The PDK used here is ASAP7 with modified .lib files: the timing, capacitance and power values were changed, while the .lef, .gds and wire RC files are unchanged. All results below are for the modified .lib, and differ from what the original PDK gives.

File: config.mk
export PLATFORM = asap7
export DESIGN_NAME = ddr_key_receiver
export DESIGN_NICKNAME = d
export VERILOG_FILES = /design/src/rtl/ddr_pkg.sv /design/src/rtl/key_debounce.sv /design/src/rtl/ddr_key_receiver.sv
export SDC_FILE = /design/constraint.sdc
export NUM_CORES = 1
export LEC_CHECK = 0
export BUFFER_PORTS_ARGS = -buffer_cell BUFx2_ASAP7_75t_R
export CELL_PAD_IN_SITES_DETAIL_PLACEMENT = 0
export CELL_PAD_IN_SITES_GLOBAL_PLACEMENT = 2
export CORE_MARGIN = 2
export CORE_UTILIZATION = 41
export CORNER = WC
export CTS_BUF_LIST = BUFx4_ASAP7_75t_R
export CTS_CLUSTER_DIAMETER = 10
export CTS_CLUSTER_SIZE = 12
export DETAILED_ROUTE_END_ITERATION = 10
export GPL_TIMING_DRIVEN = 1
export HOLD_SLACK_MARGIN = 6.0
export PLACE_DENSITY = 0.91
export SLEW_MARGIN = 25
export SYNTH_ARGS = -nofsm -noshare
export SYNTH_HDL_FRONTEND = slang
export SYNTH_HIERARCHICAL = 1
export SYNTH_MINIMUM_KEEP_SIZE = 0
export SYNTH_SLANG_ARGS = --single-unit
export TNS_END_PERCENT = 30
export WC_NLDM_LIB_FILES = /design/modified/asap7sc7p5t_AO_RVT_SS_nldm_211120.lib /design/modified/asap7sc7p5t_INVBUF_RVT_SS_nldm_220122.lib /design/modified/asap7sc7p5t_OA_RVT_SS_nldm_211120.lib /design/modified/asap7sc7p5t_SIMPLE_RVT_SS_nldm_211120.lib /design/modified/asap7sc7p5t_SEQ_RVT_SS_nldm_220123.lib
File: constraint.sdc
# times in ps, capacitances in fF
create_clock -name CLOCK_50 -period 595 [get_ports CLOCK_50]
set_clock_uncertainty 10 [all_clocks]
set_input_delay 119 -clock CLOCK_50 [delete_from_list [all_inputs] [get_ports CLOCK_50]]
set_output_delay 119 -clock CLOCK_50 [all_outputs]
set_load 2 [all_outputs]
File: src/rtl/ddr_pkg.sv
// Shared types and constants for the DDR button receiver: debounce states,
// lane count, press-count ceiling and a saturating 8-bit add.
package ddr_pkg;

   typedef enum logic [1:0] {
      UP        = 2'd0,
      WAIT_DOWN = 2'd1,
      DOWN      = 2'd2,
      WAIT_UP   = 2'd3
   } deb_state_e;

   localparam int         DDR_N_LANES     = 4;
   localparam logic [7:0] PRESS_COUNT_MAX = 8'd255;

   function automatic logic [7:0] sat_add8(input logic [7:0] a, input logic [7:0] b);
      logic [8:0] sum;
      sum = {1'b0, a} + {1'b0, b};
      return (sum > {1'b0, PRESS_COUNT_MAX}) ? PRESS_COUNT_MAX : sum[7:0];
   endfunction

endpackage

File: src/rtl/key_debounce.sv
// One button lane: 2-FF synchronizer, debounce FSM with registered press/release
// pulses and held level. Optional autorepeat under KEY_AUTOREPEAT_EN.
module key_debounce #(
   parameter int DEBOUNCE_CYCLES = 4,
   parameter int REPEAT_CYCLES   = 16,
   parameter int CNT_W           = $clog2(DEBOUNCE_CYCLES + 1)
) (
   input  logic clk,
   input  logic rst_n,
   input  logic key_n,
   output logic press,
   output logic release_pulse,
   output logic held
);
   import ddr_pkg::*;

   localparam logic [CNT_W-1:0] CNT_DONE = CNT_W'(DEBOUNCE_CYCLES);

   logic             s1_q, s2_q;
   deb_state_e       state_q, state_d;
   logic [CNT_W-1:0] cnt_q, cnt_d;
   logic             press_q, press_d;
   logic             rel_q, rel_d;
   logic             held_q, held_d;

`ifdef KEY_AUTOREPEAT_EN
   localparam int             RPT_W    = $clog2(REPEAT_CYCLES + 1);
   localparam logic [RPT_W-1:0] RPT_LAST = RPT_W'(REPEAT_CYCLES - 1);
   logic [RPT_W-1:0] rpt_q, rpt_d;
`else
   logic unused_repeat_cfg;
   assign unused_repeat_cfg = (REPEAT_CYCLES > 0);
`endif

   always_comb begin
      state_d = state_q;
      cnt_d   = cnt_q;
      press_d = 1'b0;
      rel_d   = 1'b0;
      case (state_q)
         UP: if (!s2_q) begin
            if (DEBOUNCE_CYCLES == 1) begin
               state_d = DOWN;
               press_d = 1'b1;
               cnt_d   = '0;
            end else begin
               state_d = WAIT_DOWN;
               cnt_d   = CNT_W'(1);
            end
         end
         WAIT_DOWN: if (!s2_q) begin
            if (cnt_q + 1'b1 == CNT_DONE) begin
               state_d = DOWN;
               press_d = 1'b1;
               cnt_d   = '0;
            end else begin
               cnt_d = cnt_q + 1'b1;
            end
         end else begin
            state_d = UP;
            cnt_d   = '0;
         end
         DOWN: if (s2_q) begin
            if (DEBOUNCE_CYCLES == 1) begin
               state_d = UP;
               rel_d   = 1'b1;
               cnt_d   = '0;
            end else begin
               state_d = WAIT_UP;
               cnt_d   = CNT_W'(1);
            end
         end
         WAIT_UP: if (s2_q) begin
            if (cnt_q + 1'b1 == CNT_DONE) begin
               state_d = UP;
               rel_d   = 1'b1;
               cnt_d   = '0;
            end else begin
               cnt_d = cnt_q + 1'b1;
            end
         end else begin
            state_d = DOWN;
            cnt_d   = '0;
         end
         default: begin
            state_d = UP;
            cnt_d   = '0;
         end
      endcase
`ifdef KEY_AUTOREPEAT_EN
      // Repeat timer only advances while the lane stays settled in DOWN.
      rpt_d = '0;
      if (state_q == DOWN && !s2_q) begin
         if (rpt_q == RPT_LAST) press_d = 1'b1;
         else                   rpt_d   = rpt_q + 1'b1;
      end
`endif
      held_d = (state_d == DOWN) || (state_d == WAIT_UP);
   end

   always_ff @(posedge clk or negedge rst_n) begin
      if (!rst_n) begin
         s1_q    <= 1'b1;
         s2_q    <= 1'b1;
         state_q <= UP;
         cnt_q   <= '0;
         press_q <= 1'b0;
         rel_q   <= 1'b0;
         held_q  <= 1'b0;
`ifdef KEY_AUTOREPEAT_EN
         rpt_q   <= '0;
`endif
      end else begin
         s1_q    <= key_n;
         s2_q    <= s1_q;
         state_q <= state_d;
         cnt_q   <= cnt_d;
         press_q <= press_d;
         rel_q   <= rel_d;
         held_q  <= held_d;
`ifdef KEY_AUTOREPEAT_EN
         rpt_q   <= rpt_d;
`endif
      end
   end

   assign press         = press_q;
   assign release_pulse = rel_q;
   assign held          = held_q;

endmodule

File: src/rtl/ddr_key_receiver.sv
// DDR step-button receiver: N_LANES debounced lanes plus any_press and a
// saturating press counter. Autorepeat is enabled by defining KEY_AUTOREPEAT_EN.
module ddr_key_receiver #(
   parameter int N_LANES         = 4,
   parameter int DEBOUNCE_CYCLES = 4,
   parameter int REPEAT_CYCLES   = 16,
   parameter int CNT_W           = $clog2(DEBOUNCE_CYCLES + 1)
) (
   input  logic               CLOCK_50,
   input  logic               reset_n,
   input  logic [N_LANES-1:0] key_n,
   input  logic               clr,
   output logic [N_LANES-1:0] press,
   output logic [N_LANES-1:0] release_pulse,
   output logic [N_LANES-1:0] held,
   output logic               any_press,
   output logic [7:0]         press_count
);
   import ddr_pkg::*;

   logic [7:0] count_q, count_d;
   logic [7:0] press_pop;

   for (genvar i = 0; i < N_LANES; i++) begin : g_lane
      key_debounce #(
         .DEBOUNCE_CYCLES(DEBOUNCE_CYCLES),
         .REPEAT_CYCLES  (REPEAT_CYCLES),
         .CNT_W          (CNT_W)
      ) u_lane (
         .clk          (CLOCK_50),
         .rst_n        (reset_n),
         .key_n        (key_n[i]),
         .press        (press[i]),
         .release_pulse(release_pulse[i]),
         .held         (held[i])
      );
   end

   // Counts the pulses currently on press; clr discards them.
   always_comb begin
      press_pop = '0;
      for (int i = 0; i < N_LANES; i++) press_pop = press_pop + 8'(press[i]);
      count_d = clr ? 8'd0 : sat_add8(count_q, press_pop);
   end

   always_ff @(posedge CLOCK_50 or negedge reset_n) begin
      if (!reset_n) count_q <= 8'd0;
      else          count_q <= count_d;
   end

   assign any_press   = |press;
   assign press_count = count_q;

endmodule

File: asap7_excerpts/config.mk
# Excerpt of asap7/config.mk
# A value set with ?= is a default, which the design's own settings replace.
export DONT_USE_CELLS          = *x1p*_ASAP7* *xp*_ASAP7*
export DONT_USE_CELLS          += SDF* ICG*
export IO_PLACER_H             ?= M4
export IO_PLACER_V             ?= M5
export PLACE_DENSITY ?= 0.60
export MIN_ROUTING_LAYER       ?= M2
export MIN_CLK_ROUTING_LAYER   ?= M4
export MAX_ROUTING_LAYER       ?= M7
File: asap7_excerpts/tech.lef
# Excerpt of asap7/lef/asap7_tech_1x_201209.lef
LAYER M1
  TYPE ROUTING ;
  DIRECTION VERTICAL ;
  PITCH 0.036 ;
  WIDTH 0.018 ;
END M1
LAYER M2
  TYPE ROUTING ;
  DIRECTION HORIZONTAL ;
  WIDTH 0.018 ;
  PITCH 0.045 0.036 ;
END M2
LAYER M3
  TYPE ROUTING ;
  DIRECTION VERTICAL ;
  PITCH 0.036 ;
  WIDTH 0.018 ;
END M3
LAYER M4
  TYPE ROUTING ;
  DIRECTION HORIZONTAL ;
  PITCH 0.048 ;
  WIDTH 0.024 ;
END M4
LAYER M5
  TYPE ROUTING ;
  DIRECTION VERTICAL ;
  PITCH 0.048 ;
  WIDTH 0.024 ;
END M5
LAYER M6
  TYPE ROUTING ;
  DIRECTION HORIZONTAL ;
  PITCH 0.064 ;
  WIDTH 0.032 ;
END M6
LAYER M7
  TYPE ROUTING ;
  DIRECTION VERTICAL ;
  PITCH 0.064 ;
  WIDTH 0.032 ;
  TYPE ROUTING ;
  DIRECTION VERTICAL ;
END M7
# Excerpt of asap7/lef/asap7sc7p5t_28_R_1x_220121a.lef
SITE asap7sc7p5t
  CLASS CORE ;
  SIZE 0.054 BY 0.270 ;
END asap7sc7p5t
File: asap7_excerpts/setRC.tcl
# Excerpt of asap7/setRC.tcl
# Resistance in kohm and capacitance in fF, per um of wire. Final timing uses extracted values instead.
set_layer_rc -layer M2 -resistance 4.62311E-02 -capacitance 1.84542E-01
set_layer_rc -layer M3 -resistance 3.63251E-02 -capacitance 1.53955E-01
set_layer_rc -layer M4 -resistance 2.03083E-02 -capacitance 1.89434E-01
set_layer_rc -layer M5 -resistance 1.93005E-02 -capacitance 1.71593E-01
set_layer_rc -layer M6 -resistance 1.18619E-02 -capacitance 1.76146E-01
set_layer_rc -layer M7 -resistance 1.25311E-02 -capacitance 1.47030E-01
set_wire_rc -signal -resistance 3.23151E-02 -capacitance 1.73323E-01
set_wire_rc -clock -resistance 5.13971E-02 -capacitance 1.44549E-01
File: asap7_excerpts/modified/cells.lib
/* modified .lib: these are not the original PDK's values */
/* An excerpt, not the whole library; the values are the modified ones that the flow read. It holds,
   for a selection of cell families, the type with the most instances after synthesis of run 1. Some
   cells of the worst setup path after layout of run 1 are included. Delay tables are given for some
   arcs of that path, cut to the rows and columns near its slews and loads. Of an arc's conditions,
   only those that set its delay on the path are kept. The other tables are samples, cut to their
   first index points. Units and nominal conditions, the same in each file, are given once. Other
   cells, attributes and tables are omitted. */
/* /design/modified/asap7sc7p5t_AO_RVT_SS_nldm_211120.lib (modified) */
library (asap7sc7p5t_AO_RVT_SS_nldm_211120) {
  delay_model : table_lookup;
  capacitive_load_unit (1,ff);
  leakage_power_unit : "1pW";
  time_unit : "1ps";
  voltage_unit : "1V";
  nom_voltage : 0.63;
  lu_table_template (delay_template_7x7_x1) {
    variable_1 : input_net_transition;
    variable_2 : total_output_net_capacitance;
  }
  cell (AO21x1_ASAP7_75t_R) {
    area : 0.08748;
    leakage_power () {
      value : 1356.23;
    }
    pin (Y) {
      direction : output;
      function : "(A1 * A2) + (B)";
      max_capacitance : 46.08;
    }
    pin (A1) {
      direction : input;
      capacitance : 0.499071;
      rise_capacitance : 0.499071;
      fall_capacitance : 0.491848;
    }
    pin (A2) {
      direction : input;
      capacitance : 0.512404;
      rise_capacitance : 0.512174;
      fall_capacitance : 0.512404;
    }
    pin (B) {
      direction : input;
      capacitance : 0.513267;
      rise_capacitance : 0.509581;
      fall_capacitance : 0.513267;
    }
  }
  cell (AOI221x1_ASAP7_75t_R) {
    area : 0.20412;
    pin (Y) {
      direction : output;
      function : "(!A1 * !B1 * !C) + (!A1 * !B2 * !C) + (!A2 * !B1 * !C) + (!A2 * !B2 * !C)";
      max_capacitance : 46.08;
      timing () {
        related_pin : "A2";
        timing_sense : negative_unate;
        timing_type : combinational;
        when : "(A1 * B1 * !B2 * !C)";
        cell_rise (delay_template_7x7_x1) {
          index_1 ("20, 40, 80");
          index_2 ("0.72, 1.44");
          values ( \
            "23.512, 29.9865", \
            "27.0634, 33.7761", \
            "31.4884, 39.1485" \
          );
        }
      }
    }
    pin (A1) {
      direction : input;
      capacitance : 0.796257;
      rise_capacitance : 0.784564;
      fall_capacitance : 0.796257;
    }
    pin (A2) {
      direction : input;
      capacitance : 0.752456;
      rise_capacitance : 0.74867;
      fall_capacitance : 0.752456;
    }
    pin (B1) {
      direction : input;
      capacitance : 0.79747;
      rise_capacitance : 0.789412;
      fall_capacitance : 0.79747;
    }
    pin (B2) {
      direction : input;
      capacitance : 0.758766;
      rise_capacitance : 0.75594;
      fall_capacitance : 0.758766;
    }
    pin (C) {
      direction : input;
      capacitance : 0.792122;
      rise_capacitance : 0.792122;
      fall_capacitance : 0.790479;
    }
  }
}
/* /design/modified/asap7sc7p5t_INVBUF_RVT_SS_nldm_220122.lib (modified) */
library (asap7sc7p5t_INVBUF_RVT_SS_nldm_211120) {
  lu_table_template (delay_template_7x7_x1) {
    variable_1 : input_net_transition;
    variable_2 : total_output_net_capacitance;
  }
  power_lut_template (power_template_7x7_x1) {
    variable_1 : input_transition_time;
    variable_2 : total_output_net_capacitance;
  }
  cell (BUFx2_ASAP7_75t_R) {
    area : 0.0729;
    leakage_power () {
      value : 1169.26;
    }
    pin (Y) {
      direction : output;
      function : "A";
      max_capacitance : 92.16;
      timing () {
        related_pin : "A";
        timing_sense : positive_unate;
        timing_type : combinational;
        cell_rise (delay_template_7x7_x1) {
          index_1 ("5, 10");
          index_2 ("1.44, 2.88, 5.76");
          values ( \
            "21.2342, 25.8432, 34.2479", \
            "22.8847, 27.5143, 35.8325" \
          );
        }
      }
    }
    pin (A) {
      direction : input;
      capacitance : 0.420395;
      rise_capacitance : 0.420395;
      fall_capacitance : 0.420291;
    }
  }
  cell (INVx1_ASAP7_75t_R) {
    area : 0.04374;
    leakage_power () {
      value : 459.653;
    }
    pin (Y) {
      direction : output;
      function : "!A";
      max_capacitance : 46.08;
      timing () {
        related_pin : "A";
        timing_sense : negative_unate;
        timing_type : combinational;
        cell_rise (delay_template_7x7_x1) {
          index_1 ("20, 40, 80");
          index_2 ("1.44, 2.88");
          values ( \
            "23.634, 34.5924", \
            "31.6549, 43.5488", \
            "42.4818, 58.9103" \
          );
        }
      }
      internal_power () {
        related_pin : "A";
        rise_power (power_template_7x7_x1) {
          index_1 ("5, 10, 20");
          index_2 ("0.72, 1.44, 2.88");
          values ( \
            "0.0604034, 0.0613359, 0.0619987", \
            "0.0586767, 0.0600058, 0.0607872", \
            "0.0566982, 0.0576171, 0.0585963" \
          );
        }
      }
    }
    pin (A) {
      direction : input;
      capacitance : 0.630855;
      rise_capacitance : 0.630855;
      fall_capacitance : 0.630142;
    }
  }
}
/* /design/modified/asap7sc7p5t_OA_RVT_SS_nldm_211120.lib (modified) */
library (asap7sc7p5t_OA_RVT_SS_nldm_211120) {
  lu_table_template (delay_template_7x7_x1) {
    variable_1 : input_net_transition;
    variable_2 : total_output_net_capacitance;
  }
  cell (OA21x2_ASAP7_75t_R) {
    area : 0.10206;
    leakage_power () {
      value : 1597.24;
    }
    pin (Y) {
      direction : output;
      function : "(A1 * B) + (A2 * B)";
      max_capacitance : 92.16;
    }
    pin (A1) {
      direction : input;
      capacitance : 0.482225;
      rise_capacitance : 0.477831;
      fall_capacitance : 0.482225;
    }
    pin (A2) {
      direction : input;
      capacitance : 0.510349;
      rise_capacitance : 0.510349;
      fall_capacitance : 0.509616;
    }
    pin (B) {
      direction : input;
      capacitance : 0.499712;
      rise_capacitance : 0.499712;
      fall_capacitance : 0.494014;
    }
  }
  cell (OA31x2_ASAP7_75t_R) {
    area : 0.2187;
    pin (Y) {
      direction : output;
      function : "(A1 * B1) + (A2 * B1) + (A3 * B1)";
      max_capacitance : 92.16;
      timing () {
        related_pin : "B1";
        timing_sense : positive_unate;
        timing_type : combinational;
        when : "(A1 * !A2 * !A3)";
        cell_fall (delay_template_7x7_x1) {
          index_1 ("20, 40");
          index_2 ("1.44, 2.88, 5.76, 11.52");
          values ( \
            "63.0475, 71.5747, 84.9089, 107.032", \
            "73.5366, 82.046, 95.3772, 117.518" \
          );
        }
      }
    }
    pin (A1) {
      direction : input;
      capacitance : 0.771881;
      rise_capacitance : 0.762527;
      fall_capacitance : 0.771881;
    }
    pin (A2) {
      direction : input;
      capacitance : 0.775884;
      rise_capacitance : 0.768698;
      fall_capacitance : 0.775884;
    }
    pin (A3) {
      direction : input;
      capacitance : 0.943845;
      rise_capacitance : 0.943845;
      fall_capacitance : 0.940893;
    }
    pin (B1) {
      direction : input;
      capacitance : 0.438189;
      rise_capacitance : 0.438189;
      fall_capacitance : 0.43283;
    }
  }
}
/* /design/modified/asap7sc7p5t_SIMPLE_RVT_SS_nldm_211120.lib (modified) */
library (asap7sc7p5t_SIMPLE_RVT_SS_nldm_211120) {
  lu_table_template (delay_template_7x7_x1) {
    variable_1 : input_net_transition;
    variable_2 : total_output_net_capacitance;
  }
  power_lut_template (power_template_7x7_x1) {
    variable_1 : input_transition_time;
    variable_2 : total_output_net_capacitance;
  }
  cell (AND2x2_ASAP7_75t_R) {
    area : 0.08748;
    leakage_power () {
      value : 1038.89;
    }
    pin (Y) {
      direction : output;
      function : "(A * B)";
      max_capacitance : 92.16;
      timing () {
        related_pin : "A";
        timing_sense : positive_unate;
        timing_type : combinational;
        cell_rise (delay_template_7x7_x1) {
          index_1 ("5, 10");
          index_2 ("1.44, 2.88, 5.76");
          values ( \
            "26.3484, 31.6315, 40.9367", \
            "27.6761, 32.9567, 42.2684" \
          );
        }
      }
    }
    pin (A) {
      direction : input;
      capacitance : 0.353522;
      rise_capacitance : 0.353522;
      fall_capacitance : 0.345352;
    }
    pin (B) {
      direction : input;
      capacitance : 0.387407;
      rise_capacitance : 0.387012;
      fall_capacitance : 0.387407;
    }
  }
  cell (FAx1_ASAP7_75t_R) {
    area : 0.20412;
    leakage_power () {
      value : 1695.7;
    }
    pin (CON) {
      direction : output;
      function : "(!A * !B) + (!A * !CI) + (!B * !CI)";
      max_capacitance : 46.08;
      timing () {
        related_pin : "CI";
        timing_sense : negative_unate;
        timing_type : combinational;
        when : "(A * !B)";
        cell_fall (delay_template_7x7_x1) {
          index_1 ("40, 80, 160, 320");
          index_2 ("1.44, 2.88, 5.76");
          values ( \
            "48.9709, 65.1014, 98.1147", \
            "64.5894, 83.2895, 115.944", \
            "86.3766, 111.275, 151.325", \
            "114.246, 149.116, 203.249" \
          );
        }
      }
    }
    pin (SN) {
      direction : output;
      function : "(A * B * !CI) + (A * !B * CI) + (!A * B * CI) + (!A * !B * !CI)";
      max_capacitance : 46.08;
      timing () {
        related_pin : "B";
        timing_sense : non_unate;
        timing_type : combinational;
        cell_rise (delay_template_7x7_x1) {
          index_1 ("20, 40");
          index_2 ("0.72, 1.44, 2.88");
          values ( \
            "69.3288, 95.3763, 146.417", \
            "77.6416, 103.541, 154.575" \
          );
        }
      }
    }
    pin (A) {
      direction : input;
      capacitance : 1.41239;
      rise_capacitance : 1.41239;
      fall_capacitance : 1.40962;
    }
    pin (B) {
      direction : input;
      capacitance : 1.54541;
      rise_capacitance : 1.54455;
      fall_capacitance : 1.54541;
    }
    pin (CI) {
      direction : input;
      capacitance : 1.17272;
      rise_capacitance : 1.16886;
      fall_capacitance : 1.17272;
    }
  }
  cell (NAND2x1_ASAP7_75t_R) {
    area : 0.08748;
    leakage_power () {
      value : 458.955;
    }
    pin (Y) {
      direction : output;
      function : "(!A) + (!B)";
      max_capacitance : 46.08;
      timing () {
        related_pin : "A";
        timing_sense : negative_unate;
        timing_type : combinational;
        cell_rise (delay_template_7x7_x1) {
          index_1 ("5, 10, 20");
          index_2 ("0.72, 1.44");
          values ( \
            "12.5298, 16.5029", \
            "13.9062, 17.9133", \
            "16.8674, 20.8503" \
          );
        }
      }
    }
    pin (A) {
      direction : input;
      capacitance : 0.878654;
      rise_capacitance : 0.878654;
      fall_capacitance : 0.847799;
    }
    pin (B) {
      direction : input;
      capacitance : 0.878222;
      rise_capacitance : 0.878134;
      fall_capacitance : 0.878222;
    }
  }
  cell (NOR2x1_ASAP7_75t_R) {
    area : 0.08748;
    leakage_power () {
      value : 865.619;
    }
    pin (Y) {
      direction : output;
      function : "(!A * !B)";
      max_capacitance : 46.08;
      timing () {
        related_pin : "A";
        timing_sense : negative_unate;
        timing_type : combinational;
        cell_rise (delay_template_7x7_x1) {
          index_1 ("5, 10, 20");
          index_2 ("0.72, 1.44, 2.88");
          values ( \
            "14.2236, 18.9667, 28.3494", \
            "15.8883, 20.6666, 30.0879", \
            "18.7702, 23.5842, 33.0628" \
          );
        }
      }
    }
    pin (A) {
      direction : input;
      capacitance : 0.68635;
      rise_capacitance : 0.666557;
      fall_capacitance : 0.68635;
    }
    pin (B) {
      direction : input;
      capacitance : 0.697627;
      rise_capacitance : 0.697627;
      fall_capacitance : 0.69637;
    }
  }
  cell (OR3x1_ASAP7_75t_R) {
    area : 0.08748;
    leakage_power () {
      value : 648.94;
    }
    pin (Y) {
      direction : output;
      function : "(A) + (B) + (C)";
      max_capacitance : 46.08;
      timing () {
        related_pin : "B";
        timing_sense : positive_unate;
        timing_type : combinational;
        cell_fall (delay_template_7x7_x1) {
          index_1 ("40, 80, 160, 320");
          index_2 ("0.72, 1.44");
          values ( \
            "56.4681, 62.7222", \
            "64.9417, 71.4471", \
            "77.1406, 83.9755", \
            "95.4894, 102.913" \
          );
        }
      }
      internal_power () {
        related_pin : "C";
        rise_power (power_template_7x7_x1) {
          index_1 ("5, 10");
          index_2 ("0.72, 1.44, 2.88");
          values ( \
            "0.0614234, 0.0636266, 0.0653643", \
            "0.0601957, 0.0623995, 0.0642542" \
          );
        }
      }
    }
    pin (A) {
      direction : input;
      capacitance : 0.406392;
      rise_capacitance : 0.406392;
      fall_capacitance : 0.405845;
    }
    pin (B) {
      direction : input;
      capacitance : 0.378068;
      rise_capacitance : 0.373189;
      fall_capacitance : 0.378068;
    }
    pin (C) {
      direction : input;
      capacitance : 0.378454;
      rise_capacitance : 0.371843;
      fall_capacitance : 0.378454;
    }
  }
  cell (TIEHIx1_ASAP7_75t_R) {
    area : 0.04374;
    leakage_power () {
      value : 0.947957;
    }
    pin (H) {
      direction : output;
      function : "1";
    }
  }
  cell (XNOR2x2_ASAP7_75t_R) {
    area : 0.16038;
    leakage_power () {
      value : 2984.76;
    }
    pin (Y) {
      direction : output;
      function : "(A * B) + (!A * !B)";
      max_capacitance : 92.16;
      timing () {
        related_pin : "A";
        timing_sense : positive_unate;
        timing_type : combinational;
        when : "B";
        cell_rise (delay_template_7x7_x1) {
          index_1 ("5, 10");
          index_2 ("1.44, 2.88, 5.76");
          values ( \
            "36.7375, 43.5174, 55.232", \
            "38.2622, 45.0445, 56.7601" \
          );
        }
      }
    }
    pin (A) {
      direction : input;
      capacitance : 0.80295;
      rise_capacitance : 0.802226;
      fall_capacitance : 0.80295;
    }
    pin (B) {
      direction : input;
      capacitance : 0.764324;
      rise_capacitance : 0.764324;
      fall_capacitance : 0.688547;
    }
  }
}
/* /design/modified/asap7sc7p5t_SEQ_RVT_SS_nldm_220123.lib (modified) */
library (asap7sc7p5t_SEQ_RVT_SS_nldm_220123) {
  lu_table_template (delay_template_7x7) {
    variable_1 : input_net_transition;
    variable_2 : total_output_net_capacitance;
  }
  power_lut_template (passive_power_template_7x1) {
    variable_1 : input_transition_time;
  }
  cell (DFFASRHQNx1_ASAP7_75t_R) {
    area : 0.37908;
    leakage_power () {
      value : 2682.94;
    }
    pin (QN) {
      direction : output;
      function : "IQN";
      max_capacitance : 46.08;
      timing () {
        related_pin : "CLK";
        timing_sense : non_unate;
        timing_type : rising_edge;
        cell_fall (delay_template_7x7) {
          index_1 ("10, 20, 40, 80");
          index_2 ("0.72, 1.44");
          values ( \
            "60.8113, 67.7482", \
            "63.5505, 70.47", \
            "68.6604, 75.5792", \
            "76.812, 83.7576" \
          );
        }
      }
    }
    pin (CLK) {
      direction : input;
      capacitance : 0.407943;
      rise_capacitance : 0.407943;
      fall_capacitance : 0.407392;
      internal_power () {
        when : "(!D * !RESETN * !SETN * !QN)";
        rise_power (passive_power_template_7x1) {
          index_1 ("5, 10");
          values ( \
            "0.167692, 0.16645" \
          );
        }
      }
    }
    pin (D) {
      direction : input;
      capacitance : 0.496142;
      rise_capacitance : 0.496142;
      fall_capacitance : 0.490391;
    }
    pin (RESETN) {
      direction : input;
      capacitance : 0.661783;
      rise_capacitance : 0.661783;
      fall_capacitance : 0.659002;
    }
    pin (SETN) {
      direction : input;
      capacitance : 0.964825;
      rise_capacitance : 0.964825;
      fall_capacitance : 0.964346;
    }
    ff (IQN,IQNN) {
      clear : "!SETN";
      clocked_on : "CLK";
      next_state : "!D";
      preset : "!RESETN";
    }
  }
}
(results with the modified .lib)
# == Word-level counts from Yosys, hierarchy flattened ==
# Cells that the tools add are included.
# word_totals
regBits,48
mem_bits_rw,0
in_bits,7
romBits,0
mem_count,0
out_inout_bits,21
word_cells,157
latchBits,0
# op_classes
n_addsub,8
n_reduce_logical,13
n_eq_ne,32
muxes,74
magnitude_cmp,1
div_mod_pow,0
multipliers,0
n_bitwise,0
shifts,0
# op_table
cell,n
3-bit 2-to-1 mux,20
2-bit 2-to-1 mux,24
3-bit case mux with 4 select lines,4
"2-bit == test, second input constant",16
2-bit case mux with 4 select lines,4
1-bit 2-to-1 mux,20
8-bit 2-to-1 mux,2
"3-bit by 1-bit adder with 3-bit output, second input constant",4
"3-bit == test, second input constant",4
8-bit by 4-bit adder with 9-bit output,1
"9-bit by 8-bit greater-than comparator with 1-bit output, second input constant",1
"2-bit by 1-bit == test with 1-bit output, second input constant",4
2-bit logical NOT,4
"2-bit by 1-bit != test with 1-bit output, second input constant",4
"2-bit != test, second input constant",4
2-bit AND reduction,4
3-bit by 1-bit adder with 4-bit output,1
1-bit logical OR,4
4-bit OR reduction,1
2-bit by 1-bit adder with 3-bit output,1
1-bit by 1-bit adder with 2-bit output,1

# == Longest topological paths before layout ==
# Gate-level depths: netlist of run 1.
# depth
depth_word,7
mapped_depth,10
ltp_nobuf,9

# == Modules after synthesis ==
# The synthesis of run 1 kept the hierarchy.
# by_module_without_submodules
module,area_per_inst_um2,seq_area_each_um2,n_inst,cells_per_inst
key_debounce,5.832,3.412,4,38
ddr_key_receiver,7.305,3.033,1,54

# == Worst setup path after synthesis of run 1 ==
# No wires, ideal clock.
# synth_timing
kind,register -> register
startpoint,register g_lane[1].u_lane.press_q
endpoint,register count_q[6] (netlist: press_count[6])
t_arrival_ps,558.0
synth_period_minus_slack_ps,576.0
setup_slack_ps,19.0
setup_time_ps,7.9
stages_incl_launch_ff,11
path_buffers,1
cell_sequence,DFFASRHQNx1 INVx1 INVx1 FAx1 FAx1 FAx1 INVx1 OR3x1 OR3x1 AND3x1 BUFx2
# synth_via
elab_chain_cells,7
# synth_rtl
element,line,text
from (decl),key_debounce.sv:22,"logic press_q, press_d;"
from (signal assigned),key_debounce.sv:118,press_q <= press_d;
1-bit by 1-bit adder with 2-bit output *,ddr_key_receiver.sv:42,for (int i = 0; i < N_LANES; i++) press_pop = press_pop + 8'(press[i]);
2-bit by 1-bit adder with 3-bit output *,ddr_key_receiver.sv:42,
3-bit by 1-bit adder with 4-bit output *,ddr_key_receiver.sv:42,
8-bit by 4-bit adder with 9-bit output *,ddr_pkg.sv:17,"sum = {1'b0, a} + {1'b0, b};"
9-bit by 8-bit greater-than comparator with 1-bit output,ddr_pkg.sv:18,"return (sum > {1'b0, PRESS_COUNT_MAX}) ? PRESS_COUNT_MAX : sum[7:0];"
8-bit 2-to-1 mux *,ddr_pkg.sv:18,
8-bit 2-to-1 mux *,ddr_key_receiver.sv:43,"count_d = clr ? 8'd0 : sat_add8(count_q, press_pop);"
net count_d[6],ddr_key_receiver.sv:21,"logic [7:0] count_q, count_d;"
to (signal assigned),ddr_key_receiver.sv:48,else count_q <= count_d;
to (decl),ddr_key_receiver.sv:21,
# The timed path passes the listed nets; every way through them passes the cells marked *.
# A chain may end at the register's enable or synchronous reset.

# == Final worst setup path of run 1 ==
# layout_timing
startpoint,register g_lane[1].u_lane.press_q
endpoint,register count_q[5] (netlist: press_count[5])
# Same word-level chain as after synthesis.

# == The excerpt's cells in the synthesized netlist of run 1 ==
# synth_cells_by_type
cell_type,n,total_area_um2
INVx1,50,2.187
DFFASRHQNx1,44,16.680
OR3x1,15,1.312
BUFx2,10,0.729
AND2x2,9,0.787
OA21x2,8,0.816
AO21x1,8,0.700
XNOR2x2,6,0.962
NOR2x1,6,0.525
NAND2x1,5,0.437
TIEHIx1,5,0.219
FAx1,3,0.612
OA31x2,1,0.219
AOI221x1,1,0.204
types not in the excerpt (12),35,4.243
total,206,30.633

# == Cell delays on the worst setup path of the routed design of run 1 ==
# Loads are pin plus wire capacitance. Wire resistance can move a delay away from a plain table lookup.
# layout_launch
kind,register -> register
launch_clock_arrival_ps,66.7
# layout_path_arcs
cell_type,pins,edges,wire_delay_in_ps,input_transition_ps,fanout,load_cap_fF,arc_delay_ps
DFFASRHQNx1,CLK -> QN,rise -> fall,0.0,28.9,1,0.73,65.9
INVx1,A -> Y,fall -> rise,0.1,25.4,3,1.83,28.8
INVx1,A -> Y,rise -> fall,0.1,38.8,1,1.58,28.2
FAx1,B -> SN,fall -> rise,0.1,30.0,1,1.29,94.0
FAx1,CI -> CON,rise -> fall,0.1,103.3,3,2.10,80.3
OR3x1,B -> Y,fall -> fall,0.1,94.3,1,0.55,65.5
OA31x2,B1 -> Y,fall -> fall,0.0,21.2,6,4.28,78.4
OR3x1,A -> Y,fall -> fall,0.5,49.6,2,1.93,67.4
AOI221x1,A2 -> Y,fall -> rise,0.1,36.1,1,0.66,25.8
# layout_capture
t_arrival_ps,602.2
t_required_ps,630.3
setup_slack_ps,28.0

(results with the modified .lib)
==> results of run 1 <==
[kinds of logic (layout without fill, tap and decap cells)]
family                     after synthesis  count (layout)  share of synthesized area [%]
adders and majority gates                3               3                          1.999
buffers and inverters                   61              86                          9.710
AOI/OAI and AO/OA                       25              25                          9.376
xor gates and xnor gates                14              14                          7.520
DFF                                     44              44                          54.45
and+or+nand+nor                         54              54                          16.23
other                                    5              44                         0.7139
[per-stage QoR]
| stage | setup slack [ps] | cell area, sq um | power (uW) | utilization, % | instances |
|---|---|---|---|---|---|
| 5_1_grt | 0.09903 | 36.14 | 172.0 | 50.29 | 332 |
| 3_5_place_dp | 20.57 | 35.47 | 133.4 | 49.36 | 325 |
| 6_report | 28.03 | 36.14 | 163.0 | 50.29 | 332 |
| 2_1_floorplan | 19.03 | 32.34 | 121.3 | - | 245 |
| 3_3_place_gp | 39.34 | 35.47 | 132.8 | 49.36 | 325 |
| 4_1_cts | 20.14 | 36.14 | 164.8 | 50.29 | 332 |
[cell usage after synthesis]
cell         instances
AO21x1               8
TIEHIx1              5
XNOR2x2              6
AOI21x1              1
XNOR2x1              4
OR2x2                1
OR3x1               15
INVx1               50
AND3x1               9
OR5x2                4
OA21x2               8
XOR2x2               4
NAND2x1              5
OR4x1                1
BUFx2               10
OAI21x1              1
AND4x1               4
AND2x2               9
OA211x2              4
FAx1                 3
NOR2x1               6
INVx2                1
AO31x2               1
DFFASRHQNx1         44
OA31x2               1
AOI221x1             1
[layout make-up]
type	instances	area, sq um
Tap cell	62	1.808
Sequential cell	44	16.68
Clock buffer	6	0.6124
Multi-Input combinational cell	96	10.76
Tie cell	44	1.925
Inverter	51	2.245
Fill cell	381	35.72
Timing Repair Buffer	28	2.056
Clock inverter	1	0.05832
[timing repair]
action                                  4_1_cts  5_1_grt
hold buffers                                  0        0
endpoints found under the setup margin        0        1
setup buffers                                 0        0
[state kept, by name, indices dropped and copies added (netlist names)]
name / flops
g_lane.u_lane/cnt_q: 12
g_lane.u_lane/held: 4
g_lane.u_lane/press: 4
g_lane.u_lane/release_pulse: 4
g_lane.u_lane/s1_q: 4
g_lane.u_lane/s2_q: 4
g_lane.u_lane/state_q: 4
press_count: 8
[critical path, delay by kind of cell, from the launching register on]
kind,cells,cell delay (ps)
flip-flops,1,66
AND/OR/NAND/NOR,2,133
buffers and inverters,2,57
AO/OA/AOI/OAI,2,104
adder cells (fa/ha/maj),2,174
[worst min-delay path by stage]
stage	from	cells past startpoint	to	slack (ps)
floorplan	g_lane[0].u_lane/s1_q	1	g_lane[0].u_lane/s2_q	44
global placement	g_lane[0].u_lane/s1_q	1	g_lane[0].u_lane/s2_q	44
detailed placement	g_lane[1].u_lane/s1_q	1	g_lane[1].u_lane/s2_q	44
CTS	key_n[0]	1	g_lane[0].u_lane/s1_q	40
global route	key_n[0]	1	g_lane[0].u_lane/s1_q	37
finish	key_n[2]	1	g_lane[2].u_lane/s1_q	41
[placed cells by master (no fill, tap or decap), drive strengths merged]
| master | count |
|---|---|
| INV | 52 |
| DFFASRHQN | 44 |
| TIEHI | 44 |
| BUF | 34 |
| OR3 | 15 |
| XNOR2 | 10 |
| AND3 | 9 |
| AND2 | 9 |
| AO21 | 8 |
| OA21 | 8 |
| NOR2 | 6 |
| NAND2 | 5 |
| XOR2 | 4 |
| AND4 | 4 |
| OR5 | 4 |
| OA211 | 4 |
| FA | 3 |
| OA31 | 1 |
| OR2 | 1 |
| AOI221 | 1 |
| OAI21 | 1 |
| AO31 | 1 |
| OR4 | 1 |
| AOI21 | 1 |
[metal layers]
metal / up-vias / global-route usage (%) / wire length, microns
M1: 699 / - / -
M2: 1002 / 8.033 / 186
M3: 81 / 7.027 / 224
M4: 21 / 1.618 / 36
M5: 0 / 1.458 / 14
M6: 0 / 0 / 0
M7: - / 0 / 0
[power breakdown]
part           switching (uW)  internal (uW)
Combinational            28.3           32.2
Sequential               15.7           55.6
Clock                    19.6           11.4
==> results.toml, run 1 <==
[clock_tree]
clk_pin_slew_ps = 31
cts-root-buf = "BUFx4"
htreeDepth = 2
cts.repair.resized = 0
cts.sinks = 44
cts_tree = "done"
clkLatencyLatePin_ps = 68
clock_path_buffers = 2
cts-buffers-inserted = 5

[sta]
setup_violations = 0
fmax_ghz = 1.764
tightest_slew_ps = 128.2
rsz0062_at_grt = "false"
slew_violations = 0
min_period_ps = 567.0
hold_violations = 0
fin_tns_setup_ps = 0
relSlewSlack_pct = 59.93
hold_slack_ps = 41.15
final.period_utilization_pct = 95.29

[logic_synthesis]
netlist_area_sq_um = 30.63
synth_warnings = 36
yosys-top-cells-area = "DFFASRHQNx1, INVx1, OR3x1"
yosysSeqAreaShare_pct = 54.45
yosysTopAreaCell = "DFFASRHQNx1"
synth.distinct_cells = 26
netlist_instances = 206
synth_top_area_share_pct = 54.45
synth-seq-cells = 44
avgSynthCellArea_sq_um = 0.1487

[worst_setup_path]
crit_slowest_cell = "FAx1"
reg2reg_from = "g_lane[1].u_lane/press"
r2r_slack_ps = 28
r2r_cells = 8
cp-startpoint = "g_lane[1].u_lane/press"
crit_end = "press_count[5]"
crit_arrival_ps = 602
start_kind = "register"
critPathMaxFanout = 6
rr_endpoint = "press_count[5]"
crit_chain = "INVx1 > INVx1 > FAx1 > FAx1 > OR3x1 > OA31x2 > OR3x1 > AOI221x1"
required_ps = 630
path_class = "register to register"
crit_path_max_incr_delay_ps = 94
critPathCaptureType = "register"

[die]
die_x_microns = 12.64
dieArea_sq_um = 159.8
pin_count = 28
core_sq_um = 71.86
initial_core_util_pct = 42.63
die_height_microns = 12.64
rows = 31

[finish]
fin_nets = 280
drive_gt1_share_pct = 27.41
areaGrowthSynthToFinish_pct = 17.99
diodes = 0

[routing]
routed_wirelength_microns = 462
first_pass_iters = 2
drc = 0
vias = 1803
ant_nets = 0
via_per_inst = 5.431
wire_per_inst_microns = 1.392
dr.first_iter.drc_count = 50

[global_routing]
grt_pass1_vias = 1710
gr-total-overflow = 0
grt_pass1_wl_microns = 797
grt_usage_pct = 3.696
grt_max_degree = 28

[power]
power.leakage_uw = 0.2128
power.density_nw_per_um2 = 4510
ir_worst_vdd_v = 0.001147

[placement]
hpwlAfterDp_microns = 351.3
routabilityCongestion = 0.5231
io_buffers = 27

[flow_run]
cap_violations = 0

[worst_hold_path]
hold_class = "input pin to register"

[status]
status = "complete, no violations"
Power figures use the tool's default switching activity.
==> run 2, diff against run 1 <==
ABC_AREA = 1   (was unset)
PLACE_DENSITY = 0.89   (was 0.91)
clock period = 680 ps   (was 595 ps; I/O delays follow)
(results with the modified .lib)
==> results.toml, run 2 <==
[worst_setup_path]
crit_end = "press_count[3]"
crit_arrival_ps = 612
required_ps = 717
crit_slowest_cell = "FAx1"
cpLargestDelayFamily = "adder cells"
path_class = "register to register"
r2r_cells = 11
rr_endpoint = "press_count[3]"
reg2reg_from = "g_lane[1].u_lane/press"
r2r_slack_ps = 105
start_kind = "register"
crit_chain = "INVx1 > INVx1 > FAx1 > FAx1 > BUFx3 > INVx4 > NAND2x2 > NAND2x2 > NAND2x2 > XOR2x2 > AOI21x1"
critPathCaptureType = "register"
cp-startpoint = "g_lane[1].u_lane/press"
critPathMaxFanout = 3
path_buf_inv = 4
critPathMostFrequentCell = "NAND2x2"
cp.depth = 11
crit_path_max_incr_delay_ps = 150

[finish]
final_cell_mix = "DFFASRHQNx1, TIEHIx1, NOR2x1"
drive_gt1_share_pct = 29.97
fin_nets = 316
seq_area_sq_um = 16.68
fin_area_sq_um = 42.15
largest_register = "g_lane.u_lane/cnt_q"
nFillCells = 437
areaGrowthSynthToFinish_pct = 16.43
multiInputGateArea_sq_um = 16.04
diodes = 0
largest_reg_flops = 12

[logic_synthesis]
netlist_area_sq_um = 36.20
yosys-top-cells-area = "DFFASRHQNx1, NAND2x2, NOR2x1"
yosysSeqAreaShare_pct = 46.07
synth_most_common_cell = "DFFASRHQNx1"
synth_top_area_share_pct = 46.07
yosysTopAreaCell = "DFFASRHQNx1"
synth-seq-cells = 44
netlist_instances = 237
avgSynthCellArea_sq_um = 0.1528
synth_warnings = 36
ys_top_cells_by_count = "DFFASRHQNx1, NOR2x1, NAND2x1"
synth.distinct_cells = 22
synth_top_flop_cell = "DFFASRHQNx1"
synthArstFlopShare_pct = 100.0

[routing]
routed_wirelength_microns = 479
top_layer = "M5"
wire_per_inst_microns = 1.277
dr.first_iter.drc_count = 53
first_pass_iters = 2
wl_m4_microns = 32
m3WireLength_microns = 227
ant_nets = 0
via_per_inst = 5.128
drc = 0
vias = 1923
routedLengthm2_microns = 209

[global_routing]
grt_max_degree = 25
grt_pass1_vias = 1857
gr-total-overflow = 0
grt_pass1_wl_microns = 854
grt_usage_pct = 3.570

[sta]
rsz0062_at_grt = "false"
hold_violations = 0
setup_violations = 0
final.period_utilization_pct = 84.55
min_period_ps = 574.9
tightest_slew_ps = 146.9
fmax_ghz = 1.739
fin_tns_setup_ps = 0
relSlewSlack_pct = 54.09
slew_violations = 0

[clock_tree]
cts_tree = "done"
cts.sinks = 44
htreeDepth = 2
cts-root-buf = "BUFx4"
clkLatencyLatePin_ps = 69
clock_path_buffers = 2
cts-buffers-inserted = 5
cts_setup_buffers = 0
clk_pin_slew_ps = 31
ctsHoldBuffers = 0
cts.repair.resized = 0

[power]
power.leakage_uw = 0.2450
ir_worst_vdd_v = 0.001245
power.density_nw_per_um2 = 4151

[flow_run]
cap_violations = 0

[placement]
io_buffers = 27
place_area_sq_um = 41.42
routabilityCongestion = 0.5033
hpwlAfterDp_microns = 387.2

[die]
dieArea_sq_um = 179.5
pin_count = 28
die_x_microns = 13.40
initial_core_util_pct = 42.21
core_sq_um = 85.76
rows = 34
die_height_microns = 13.40

[worst_hold_path]
hp-start = "g_lane[3].u_lane/s1_q"
hold_class = "register to register"

[status]
status = "complete, no violations"
-- run 2: changes by cell type after synthesis, sizes merged, moves of 7 or more --
cell	delta
NAND3	+15
AOI21	+19
INV	-7
NAND2	+42
OR3	-15
AO21	-7
XNOR2	-10
OA21	-8
NOR2	+28
AND3	-8
-- run 2: final cells by class --
type / count / area share [%]
sequential: 44 / 39.57
multi-input combinational: 138 / 38.05
inverter: 44 / 6.295
timing repair buffer: 29 / 5.085
tap: 68 / 4.704
tie: 44 / 4.566
clock buffer: 6 / 1.453
clock inverter: 2 / 0.2767
-- run 2: worst min path at each step --
stage	endpoint	depth (start not counted)	slack, ps
final	g_lane[3].u_lane/s2_q	1	42
after global routing	g_lane[3].u_lane/s2_q	1	44
after CTS	g_lane[3].u_lane/s2_q	1	43
after detailed placement	g_lane[1].u_lane/s2_q	1	45
after global placement	g_lane[3].u_lane/s2_q	1	44
after floorplan	g_lane[0].u_lane/s2_q	1	44
-- run 2: worst reg2reg max path, stage delays in order, from the launching register on --
cell and delay [ps]:
DFFASRHQNx1 66, INVx1 30, INVx1 29, FAx1 150, FAx1 83, BUFx3 48, INVx4 14, NAND2x2 16
NAND2x2 17, NAND2x2 21, XOR2x2 52, AOI21x1 18
-- run 2: per-layer routing --
metal	up-vias	track usage, %
M2	1064	8.072
M7	-	0
M6	0	0
M4	16	1.522
M1	783	-
M5	0	0.9713
M3	60	6.854
-- run 2: kinds of logic (layout without fill, tap and decap cells) --
| logic type | after synthesis | after routing | synth area share, % |
|---|---|---|---|
| and+or+nand+nor | 108 | 108 | 33.27 |
| other | 5 | 44 | 0.6041 |
| xor gates and xnor gates | 6 | 6 | 2.658 |
| AOI/OAI and AO/OA | 21 | 21 | 6.685 |
| buffers and inverters | 50 | 81 | 9.021 |
| adders and majority gates | 3 | 3 | 1.692 |
| DFF | 44 | 44 | 46.07 |
-- run 2: through the flow --
stage	instances	worst slack (ps)	total power (uW)	utilization (%)	hold WS [ps]
after floorplan	276	38.65	141.0	-	43.97
after global placement	367	110.3	148.5	48.30	44.33
after detailed placement	367	103.3	149.3	48.30	45.48
after CTS	375	101.1	177.4	49.15	43.26
after global routing	375	68.71	184.9	49.15	44.44
final	375	105.1	174.9	49.15	42.17
-- run 2: where the power goes --
group	leakage, uW	total, uW	switching [uW]	internal (uW)
Combinational	0.176	76.9	45.8	30.9
Sequential	0.0623	70.0	20.2	49.8
Clock	0.00706	28.0	17.8	10.2
Total	0.245	175	83.8	90.9
